===== config.mk =====
export PLATFORM = asap7
export DESIGN_NAME = bram_stream_reader
export DESIGN_NICKNAME = d
export VERILOG_FILES = /design/src/rtl/bram_rd_pkg.sv /design/src/rtl/bram_rd_fifo.sv /design/src/rtl/bram_stream_reader.sv
export SDC_FILE = /design/constraint.sdc
export NUM_CORES = 1
export LEC_CHECK = 0
export ABC_CLOCK_PERIOD_IN_PS = 400
export BUFFER_PORTS_ARGS = -buffer_cell BUFx2_ASAP7_75t_R
export CAP_MARGIN = 20
export CORE_ASPECT_RATIO = 0.8
export CORE_MARGIN = 0.5
export CORE_UTILIZATION = 53
export CORNER = TC
export DETAILED_ROUTE_END_ITERATION = 8
export MAX_ROUTING_LAYER = M5
export PLACE_DENSITY = 0.79
export SLEW_MARGIN = 30
export SYNTH_ARGS = -nofsm -noshare
export SYNTH_HDL_FRONTEND = slang
export SYNTH_SLANG_ARGS = --single-unit

===== constraint.sdc =====
# times in ps, capacitances in fF
create_clock -name clk -period 400 [get_ports clk]
set_clock_uncertainty 15 [all_clocks]
set_input_delay 120 -clock clk [delete_from_list [all_inputs] [get_ports clk]]
set_output_delay 120 -clock clk [all_outputs]
set_load 1 [all_outputs]

===== src/rtl/bram_rd_pkg.sv =====
// Shared definitions for the BRAM stream reader: FSM encoding, word geometry
// and the byte-reversal helper used when BRAM_RD_BYTESWAP_EN is defined.
package bram_rd_pkg;

    typedef enum logic [1:0] {
        IDLE  = 2'd0,
        RUN   = 2'd1,
        DRAIN = 2'd2
    } state_t;

    localparam int WORD_BYTES = 4;
    localparam int ADDR_STEP  = 4;

    // Reverse byte order of a 32-bit word.
    function automatic logic [31:0] byte_swap(input logic [31:0] d);
        return {d[7:0], d[15:8], d[23:16], d[31:24]};
    endfunction

endpackage


===== src/rtl/bram_rd_fifo.sv =====
// Synchronous first-word-fall-through FIFO. The head entry is visible on dout
// whenever empty=0; push while full and pop while empty are ignored.
module bram_rd_fifo #(
    parameter int DEPTH = 4,
    parameter int WIDTH = 32,
    parameter int CNT_W = $clog2(DEPTH + 1)
) (
    input  logic             clk,
    input  logic             rst,
    input  logic             push,
    input  logic [WIDTH-1:0] din,
    input  logic             pop,
    output logic [WIDTH-1:0] dout,
    output logic [CNT_W-1:0] count,
    output logic             full,
    output logic             empty
);

    localparam int PTR_W = (DEPTH > 1) ? $clog2(DEPTH) : 1;

    logic [WIDTH-1:0] mem [DEPTH];
    logic [PTR_W-1:0] rd_ptr;
    logic [PTR_W-1:0] wr_ptr;
    logic             do_push;
    logic             do_pop;

    assign full    = (count == CNT_W'(DEPTH));
    assign empty   = (count == '0);
    assign do_push = push && !full;
    assign do_pop  = pop && !empty;
    assign dout    = mem[rd_ptr];

    // Advance a pointer with explicit wrap so non-power-of-2 depths work.
    function automatic logic [PTR_W-1:0] ptr_inc(input logic [PTR_W-1:0] p);
        return (p == PTR_W'(DEPTH - 1)) ? '0 : p + PTR_W'(1);
    endfunction

    // Storage array: written on push only.
    // NOTE: the data array is deliberately not reset; validity is tracked by
    // count and the pointers, and a reset-free array maps onto plain RAM/regs.
    always_ff @(posedge clk) begin
        if (do_push) begin
            mem[wr_ptr] <= din;
        end
    end

    // Pointer and occupancy bookkeeping.
    // NOTE: sequential state uses non-blocking assignments so every register
    // sees the pre-edge values of the others, independent of statement order.
    always_ff @(posedge clk) begin
        if (rst) begin
            rd_ptr <= '0;
            wr_ptr <= '0;
            count  <= '0;
        end else begin
            if (do_push) wr_ptr <= ptr_inc(wr_ptr);
            if (do_pop)  rd_ptr <= ptr_inc(rd_ptr);
            case ({do_push, do_pop})
                2'b10:   count <= count + CNT_W'(1);
                2'b01:   count <= count - CNT_W'(1);
                default: count <= count;
            endcase
        end
    end

endmodule


===== src/rtl/bram_stream_reader.sv =====
// Port-B read master: on start, reads len consecutive 32-bit words from a
// byte base address (wrapping modulo MEM_BYTES), hides the BRAM read latency
// and emits the words as a valid/ready stream with tlast, buffered by a
// small FIFO. Optional macro BRAM_RD_BYTESWAP_EN byte-reverses each word.
module bram_stream_reader
    import bram_rd_pkg::*;
#(
    parameter int READ_LATENCY = 1,
    parameter int FIFO_DEPTH   = 4,
    parameter int MEM_BYTES    = 8192,
    parameter int LEN_W        = 16
) (
    input  logic             clk,
    input  logic             rst,
    input  logic             start,
    input  logic [31:0]      base_addr,
    input  logic [LEN_W-1:0] len,
    output logic             busy,
    output logic             done,
    output logic             bram_clk,
    output logic             bram_rst,
    output logic             bram_en,
    output logic [3:0]       bram_we,
    output logic [31:0]      bram_din,
    output logic [31:0]      bram_addr,
    input  logic [31:0]      bram_dout,
    output logic [31:0]      m_tdata,
    output logic             m_tvalid,
    input  logic             m_tready,
    output logic             m_tlast
);

    localparam int CNT_W = $clog2(FIFO_DEPTH + 1);

    state_t                    state;
    state_t                    state_next;
    logic [31:0]               addr;
    logic [LEN_W-1:0]          remaining;
    logic [LEN_W-1:0]          len_q;
    logic [LEN_W-1:0]          beat_cnt;
    logic [READ_LATENCY-1:0]   rd_vld;
    logic [31:0]               inflight;
    logic [CNT_W-1:0]          fifo_count;
    logic                      fifo_full;
    logic                      fifo_empty;
    logic [31:0]               fifo_din;
    logic [31:0]               fifo_dout;
    logic                      accept;
    logic                      issue;
    logic                      pop;
    logic                      fin;

    assign bram_clk = clk;
    assign bram_rst = rst;
    assign bram_we  = 4'h0;
    assign bram_din = 32'h0;

    // A start coinciding with the done pulse belongs to the finished transfer.
    assign accept = (state == IDLE) && start && !done;

    assign m_tvalid = !fifo_empty;
    assign m_tdata  = fifo_empty ? 32'h0 : fifo_dout;
    assign pop      = m_tvalid && m_tready;
    assign m_tlast  = m_tvalid && (beat_cnt == (len_q - LEN_W'(1)));
    assign fin      = (state == DRAIN) && (inflight == 32'h0) && pop && m_tlast;

`ifdef BRAM_RD_BYTESWAP_EN
    assign fifo_din = byte_swap(bram_dout);
`else
    assign fifo_din = bram_dout;
`endif

    // Reads issued but not yet in the FIFO: the registered enable plus the
    // latency pipeline.
    // NOTE: every variable written in always_comb gets a default at the top,
    // so no path can leave it unassigned and infer a latch.
    always_comb begin
        inflight = {31'b0, bram_en};
        for (int i = 0; i < READ_LATENCY; i++) begin
            inflight = inflight + {31'b0, rd_vld[i]};
        end
    end

    // FSM state register.
    always_ff @(posedge clk) begin
        if (rst) state <= IDLE;
        else     state <= state_next;
    end

    // FSM next-state logic.
    always_comb begin
        state_next = state;
        unique case (state)
            IDLE:    if (accept && (len != '0))                 state_next = RUN;
            RUN:     if (issue && (remaining == LEN_W'(1)))     state_next = DRAIN;
            DRAIN:   if (fin)                                   state_next = IDLE;
            default:                                            state_next = IDLE;
        endcase
    end

    // FSM outputs: busy flag and the credit-gated read issue decision.
    always_comb begin
        busy  = (state != IDLE);
        issue = (state == RUN) && (remaining != '0) && !fifo_full &&
                ((32'(fifo_count) + inflight) < 32'(FIFO_DEPTH));
    end

    // Transfer datapath: address/count tracking, registered BRAM request,
    // beat counter for tlast and the done pulse.
    always_ff @(posedge clk) begin
        if (rst) begin
            done      <= 1'b0;
            bram_en   <= 1'b0;
            bram_addr <= 32'h0;
            addr      <= 32'h0;
            remaining <= '0;
            len_q     <= '0;
            beat_cnt  <= '0;
        end else begin
            done    <= fin || (accept && (len == '0));
            bram_en <= issue;
            if (accept) begin
                addr      <= base_addr & ~32'(WORD_BYTES - 1);
                remaining <= len;
                len_q     <= len;
            end else if (issue) begin
                bram_addr <= addr;
                addr      <= (addr + 32'(ADDR_STEP)) & 32'(MEM_BYTES - 1);
                remaining <= remaining - LEN_W'(1);
            end
            if (accept)   beat_cnt <= '0;
            else if (pop) beat_cnt <= beat_cnt + LEN_W'(1);
        end
    end

    // Read-latency valid pipeline; the tail marks bram_dout as valid.
    always_ff @(posedge clk) begin
        if (rst) begin
            rd_vld <= '0;
        end else begin
            rd_vld[0] <= bram_en;
            for (int i = 1; i < READ_LATENCY; i++) begin
                rd_vld[i] <= rd_vld[i-1];
            end
        end
    end

    bram_rd_fifo #(
        .DEPTH (FIFO_DEPTH),
        .WIDTH (32),
        .CNT_W (CNT_W)
    ) u_fifo (
        .clk   (clk),
        .rst   (rst),
        .push  (rd_vld[READ_LATENCY-1]),
        .din   (fifo_din),
        .pop   (pop),
        .dout  (fifo_dout),
        .count (fifo_count),
        .full  (fifo_full),
        .empty (fifo_empty)
    );

endmodule


==> qor.csv, run 1 <==
stage;metric;value;unit
synth;top-count cell post-synth;DFFHQNx1;
die;IO Pins;191;
clock_tree;Clock Path Buffers;3;
synth;Mapped Area;174;µm²
synth;instance count of the mapped netlist;1374;
outcome;error message;[ERROR GRT-0232] Routing congestion too high. Check the congestion heatmap in the GUI.;
synth;post-synth cell types;33;
clock_tree;CTS buffer count;29;
synth;Synth top area share;42.0;%
placement;IO Port Bufs;150;
global_routing;largest net degree at the start of global routing;66;
die;Row Count;59;
outcome;Failed at;5_1_grt;
placement;dpl ws;-28.5;ps
global_routing;Overall Global Routing Usage;1460;%
placement;Final Wtd Congestion;0.577;
die;Initial Util;54.0;%
synth;Ys Warns;1;
clock_tree;H-Tree Level Count;1;
outcome;status;aborted with a tool error;
synth;ys async rst share;0;%
die;Die W;21.2;µm
clock_tree;Root Buffer;BUFx4;
synth;synth cell count leaders;DFFHQNx1, NOR2x1, NAND2x1, AO21x1, BUFx2;
synth;synthesis-stage register bit count;250;
placement;hpwl dp;2040;µm
synth;top cells by area, synth;DFFHQNx1, NOR2x1, NAND2x1, AO21x1, OA211x2;
die;Die Y;17.2;µm
placement;Area after DPL;185;µm²
global_routing;grt total ovfl;590000;
synth;Main synth FF type;DFFHQNx1;
synth;syn_area_per_cell;0.126;µm²
synth;Synth area leader;DFFHQNx1;
synth;sequential share of the synthesized area;42.0;%
logic make-up after synthesis:
family,share of synthesized area (%)
flops,42.0
other cells,0.0252
xor+xnor,2.86
buf+inv,8.75
compound gates,22.7
simple gates,23.6
fa+ha+maj,0.0755
routing by layer:
metal  GRT usage (%)  overflow
M5              3610    328000
M2              27.9         0
M4              2780    262000
M7                 -         -
M3              21.6         0
M6                 -         -
stage by stage:
stage	setup TNS, ps	hold slack, ps	util, %	instances
floorplan	-18.9	44.4	-	1411
detailed placement	-55.5	47.4	57.6	1600
global placement	-50.3	47.3	57.6	1600
CTS	-1830	0.794	64.8	1771
repair_timing:
item / 4_1_cts
setup buffers: 22
pin swaps: 25
cloned: 18
hold buffers: 80
endpoints found under the setup margin: 35
resized for setup: 139
hold endpoints to repair: 68
==> run 2: changes to the inputs <==
--- a/config.mk
+++ b/config.mk
@@ -5,16 +5,14 @@
 export SDC_FILE = /design/constraint.sdc
 export NUM_CORES = 1
 export LEC_CHECK = 0
-export ABC_CLOCK_PERIOD_IN_PS = 400
+export ABC_CLOCK_PERIOD_IN_PS = 520
 export BUFFER_PORTS_ARGS = -buffer_cell BUFx2_ASAP7_75t_R
 export CAP_MARGIN = 20
-export CORE_ASPECT_RATIO = 0.8
 export CORE_MARGIN = 0.5
-export CORE_UTILIZATION = 53
+export CORE_UTILIZATION = 40
 export CORNER = TC
 export DETAILED_ROUTE_END_ITERATION = 8
-export MAX_ROUTING_LAYER = M5
-export PLACE_DENSITY = 0.79
+export PLACE_DENSITY_LB_ADDON = 0.15
 export SLEW_MARGIN = 30
 export SYNTH_ARGS = -nofsm -noshare
 export SYNTH_HDL_FRONTEND = slang
==> constraint.sdc (replaced) <==
# times in ps, capacitances in fF
create_clock -name clk -period 520 [get_ports clk]
set_clock_uncertainty 15 [all_clocks]
set_input_delay 156 -clock clk [delete_from_list [all_inputs] [get_ports clk]]
set_output_delay 156 -clock clk [all_outputs]
set_load 1 [all_outputs]
==> run 2 against run 1 <==
Effect of this change:
- the flow now finishes, with violations (negative setup slack)
- synthesized cell count did not move
- synthesized area is the same
==> qor.csv, run 2 <==
stage;metric;value;unit;change
die;Die Y;21.8;µm;was 17.2 µm
global_routing;largest net degree at the start of global routing;80;;
cells_and_area;P&R area growth vs syn;11.6;%;
cells_and_area;leading registers by flop count;u_fifo.mem x128, addr x30, bram_addr x30;;
outcome;status;finished, violations left;;was aborted with a tool error
timing;PnR worst setup slack;-28.9;ps;
power;Clock power frac;31.2;%;
critical_path;Setup crit end kind;output port;;
power;internal power;1.18;mW;
placement;Final Wtd Congestion;0.535;;was 0.577
synth;syn_area_per_cell;0.126;µm²;unchanged
outcome;failing checks;negative setup slack;;
global_routing;grt total ovfl;0;;
cells_and_area;final non-filler cell total;1685;;
cells_and_area;final core occ;44.9;%;
detailed_routing;routed via count;11500;;
critical_path;Largest stage delay, worst path;66;ps;
clock_tree;clock-pin slew on the worst setup and hold paths;14;ps;
timing;Fmax achieved;1.82;GHz;
detailed_routing;drt wl/cell;1.99;µm;
detailed_routing;M3 wire length;1460;µm;
detailed_routing;DRC Markers;0;;
critical_path;Required @ worst endpoint;349;ps;
detailed_routing;DRT iter0 DRCs;208;;
detailed_routing;Final ANT Viol Nets;0;;
cells_and_area;most frequent cells in the layout;DFFHQNx1, BUFx2, NOR2x1;;
detailed_routing;M2 wire length;1480;µm;
power;P per Cell Area;8340;nW/µm²;
power;Psw;0.433;mW;
synth;Synth top area share;42.0;%;unchanged
placement;IO Port Bufs;150;;unchanged
clock_tree;Worst-Skew Late Latency;91;ps;
cells_and_area;Multi-input gate area;85.8;µm²;
critical_path;worst path arrival time;378;ps;
detailed_routing;vias per cell;6.85;;
cells_and_area;ANT cells;0;;
detailed_routing;Total Wirelength;3350;µm;
die;core area;432;µm²;
timing;Max Slew Vio Count;0;;
power;switching part of the total;26.8;%;
placement;hpwl dp;2160;µm;was 2040 µm
synth;Ys Warns;1;;unchanged
die;Row Count;77;;was 59
clock_tree;H-Tree Level Count;2;;was 1
timing;minimum clock period after layout;549;ps;
power;sequential power share;44.6;%;
timing;Final Hold Fails;0;;
synth;instance count of the mapped netlist;1374;;unchanged
critical_path;crit-path max FO;4;;
timing;Least-Margin Pin Slew;174;ps;
timing;relative slew slack;45.7;%;
critical_path;Worst path top cell family by delay;simple AND/OR/NAND/NOR gates;;
synth;ys async rst share;0;%;unchanged
clock_tree;Hold-fix buffers, CTS;0;;was 80
critical_path;CP max stage cell;DFFHQNx1;;
synth;post-synth cell types;33;;unchanged
power;maximum vdd ir drop;3030;µV;
synth;sequential share of the synthesized area;42.0;%;unchanged
cells_and_area;post-route cell area;194;µm²;
cells_and_area;FILL cells;2292;;
global_routing;Overall Global Routing Usage;8.43;%;
power;Comb pwr share;24.2;%;
global_routing;first-pass GRT wire length;5280;µm;
synth;top-count cell post-synth;DFFHQNx1;;unchanged
critical_path;critical-path cell list;AND5x2 > AND5x2 > XNOR2x2 > OR3x1 > OR4x1 > NOR2x1 > BUFx3;;
die;IO Pins;191;;unchanged
critical_path;Most common cell on crit path;AND5x2;;
synth;Main synth FF type;DFFHQNx1;;unchanged
cells_and_area;share of cells above drive strength 1;32.8;%;
power;Leak;179;nW;
timing;final worst path period share;106;%;
timing;RSZ-0062 raised after global routing;yes;;
synth;Mapped Area;174;µm²;unchanged
cells_and_area;Sequential Area;72.9;µm²;
synth;synth cell count leaders;DFFHQNx1, NOR2x1, NAND2x1, AO21x1, BUFx2;;unchanged
synth;top cells by area, synth;DFFHQNx1, NOR2x1, NAND2x1, AO21x1, OA211x2;;unchanged
clock_tree;Root Buffer;BUFx4;;unchanged
critical_path;Reg2Reg Setup Slack;122;ps;
synth;Synth area leader;DFFHQNx1;;unchanged
clock_tree;Clock Path Buffers;3;;unchanged
detailed_routing;TritonRoute pass-1 iters;4;;
synth;synthesis-stage register bit count;250;;unchanged
die;Die W;21.8;µm;was 21.2 µm
timing;Setup-failing EPs final;1;;
clock_tree;CTS tree;built;;
critical_path;worst setup path class;reg -> out;;
hold_path;Hold Path Class;reg -> reg;;
placement;Area after DPL;183;µm²;was 185 µm²
placement;dpl ws;34.7;ps;was -28.5 ps
global_routing;vias in the first global route;10700;;
die;die area;477;µm²;
detailed_routing;DR WL M4;273;µm;
placement;cell count after placement;1606;;was 1,600
cells_and_area;largest reg by FF count;u_fifo.mem;;
cells_and_area;max reg flops;128;;
critical_path;worst path bufs/invs;1;;
die;Initial Util;40.2;%;was 54.0%
cells_and_area;Final nets;1590;;
clock_tree;CTS buffer count;34;;was 29
critical_path;startpoint class of the critical path;flip-flop;;
cells_and_area;commonest non-fill, non-tap cell in the layout;DFFHQNx1;;
flow_run;Max-Cap Viols;0;;
-- run 2: routing by layer --
metal,vias to the layer above,part of all wire (%),GRT usage [%]
M1,4801,-,-
M2,6099,44,20.1
M3,484,44,15.6
M4,155,8.1,2.99
M5,0,4.2,2.79
M6,0,0,0
M7,-,0,0
-- run 2: power by group through the flow --
stage	Sequential, mW	Clock, mW	Combinational, mW
6_report	0.722	0.504	0.391
5_1_grt	0.725	0.537	0.414
4_1_cts	0.722	0.515	0.393
3_5_place_dp	0.741	0.00291	0.387
3_3_place_gp	0.741	0.00291	0.386
2_1_floorplan	0.736	0.00291	0.320
-- run 2: final cells by class --
class | instances | share of cell area, %
clock buffers | 63 | 4.41
well taps | 154 | 2.32
inverters | 120 | 2.71
flip-flops and latches | 250 | 37.6
tie cells | 38 | 0.857
repair buffers | 191 | 7.84
multi-input cells | 869 | 44.2
-- run 2: worst register-to-register path: cells and delay by family (launching register included) --
family / cells / stage delay (ps)
simple gates: 4 / 171
compound gates: 3 / 134
flops: 1 / 67
-- run 2: final timing paths --
| path | depth (start not counted) | endpoint | startpoint |
|---|---|---|---|
| worst max-delay path | 7 | m_tlast | len_q[0]$_SDFFE_PP0P_ |
| worst min-delay path | 1 | rd_vld$_SDFF_PP0_ | bram_en$_SDFF_PP0_ |
| worst max register to register | 7 | remaining[9]$_SDFFE_PP0P_ | remaining[3]$_SDFFE_PP0P_ |
| worst min register to register | 1 | rd_vld$_SDFF_PP0_ | bram_en$_SDFF_PP0_ |
-- run 2: logic make-up (layout without fill, tap and decap cells) --
| family | after synthesis | after routing | synth area share (%) |
|---|---|---|---|
| adders and majority gates | 1 | 1 | 0.0755 |
| and+or+nand+nor | 456 | 456 | 23.6 |
| other | 1 | 38 | 0.0252 |
| xor gates and xnor gates | 31 | 31 | 2.86 |
| buffers and inverters | 254 | 374 | 8.75 |
| DFF | 250 | 250 | 42.0 |
| AOI/OAI and AO/OA | 381 | 381 | 22.7 |
-- run 2: timing repair --
item / 4_1_cts / 5_1_grt
endpoints found under the setup margin: 11 / 9
pin swaps: 4 / 2
setup buffers: 10 / 8
gates resized for setup: 10 / 3
-- run 2: through the flow --
step	power (mW)	TNS (ps)	hold slack, ps
after global routing	1.68	-39.0	50.1
final	1.62	-28.9	47.7
after floorplan	1.06	0	44.4
after CTS	1.63	-33.2	47.9
after detailed placement	1.13	0	47.7
after global placement	1.13	0	46.9
Power figures use the tool's default switching activity.
==> run 3: changes to the inputs <==
--- a/config.mk
+++ b/config.mk
@@ -12,7 +12,7 @@
 export CORE_UTILIZATION = 40
 export CORNER = TC
 export DETAILED_ROUTE_END_ITERATION = 8
-export PLACE_DENSITY_LB_ADDON = 0.15
+export PLACE_DENSITY = 0.7
 export SLEW_MARGIN = 30
 export SYNTH_ARGS = -nofsm -noshare
 export SYNTH_HDL_FRONTEND = slang
==> run 3 against run 2 <==
Effect of this change:
- the flow now stops in 5_1_grt
- synthesized area is the same
- synthesized cell count is the same
==> qor.csv, run 3 <==
stage;metric;value;unit;change
synth;top-count cell post-synth;DFFHQNx1;;unchanged
placement;Final Wtd Congestion;0.538;;was 0.535
clock_tree;CTS buffer count;30;;was 34
synth;Main synth FF type;DFFHQNx1;;unchanged
synth;Ys Warns;1;;unchanged
clock_tree;Root Buffer;BUFx4;;unchanged
synth;adder-cell share of the synthesized area;0.0755;%;unchanged
outcome;status;aborted with a tool error;;was finished, violations left
synth;top cells by area, synth;DFFHQNx1, NOR2x1, NAND2x1, AO21x1, OA211x2;;unchanged
synth;syn_area_per_cell;0.126;µm²;unchanged
die;IO Pins;191;;unchanged
outcome;error message;[ERROR GRT-0232] Routing congestion too high. Check the congestion heatmap in the GUI.;;
synth;synthesis-stage register bit count;250;;unchanged
synth;post-synthesis compound-gate area fraction;22.7;%;unchanged
die;Row Count;77;;unchanged
synth;instance count of the mapped netlist;1374;;unchanged
global_routing;Overall Global Routing Usage;3780;%;
global_routing;grt total ovfl;2620000;;
die;Die Y;21.8;µm;unchanged
synth;Synth top area share;42.0;%;unchanged
synth;post-synth cell types;33;;unchanged
placement;IO Port Bufs;150;;unchanged
placement;hpwl dp;2120;µm;was 2160 µm
synth;ys async rst share;0;%;unchanged
synth;synth cell count leaders;DFFHQNx1, NOR2x1, NAND2x1, AO21x1, BUFx2;;unchanged
die;Die W;21.8;µm;unchanged
clock_tree;Clock Path Buffers;3;;unchanged
synth;Mapped Area;174;µm²;unchanged
synth;sequential share of the synthesized area;42.0;%;unchanged
synth;simple-gate share of the synthesized area;23.6;%;unchanged
global_routing;largest net degree at the start of global routing;77;;
die;Initial Util;40.2;%;unchanged
synth;main combinational cell family by area after synthesis;simple AND/OR/NAND/NOR gates;;unchanged
synth;Synth area leader;DFFHQNx1;;unchanged
outcome;Failed at;5_1_grt;;
clock_tree;H-Tree Level Count;1;;was 2
placement;dpl ws;40.8;ps;was 34.7 ps
synth;XOR/XNOR Fraction of Synth Area;2.86;%;unchanged
clock_tree;Hold-fix buffers, CTS;0;;unchanged
## run 3: logic make-up after synthesis
group           after synthesis
flops                       250
other cells                   1
xor+xnor                     31
simple gates                456
buf+inv                     254
fa+ha+maj                     1
compound gates              381
## run 3: through the flow
stage               instances  utilization [%]  instance area [µm²]  hold slack [ps]
floorplan                1411                -                  175             44.4
CTS                      1676             44.7                  193             47.6
detailed placement       1610             42.5                  184             47.5
global placement         1610             42.5                  184             46.9
## run 3: routing by layer
metal	GRT usage (%)	GRT overflow
M3	16.8	0
M5	15400	1830000
M6	0	0
M2	20.2	0
M7	0	0
M4	6370	786000
## run 3: what timing repair did
| action | in CTS |
|---|---|
| pin swaps | 5 |
| setup buffers | 14 |
| endpoints found under the setup margin | 34 |
| gates resized for setup | 14 |
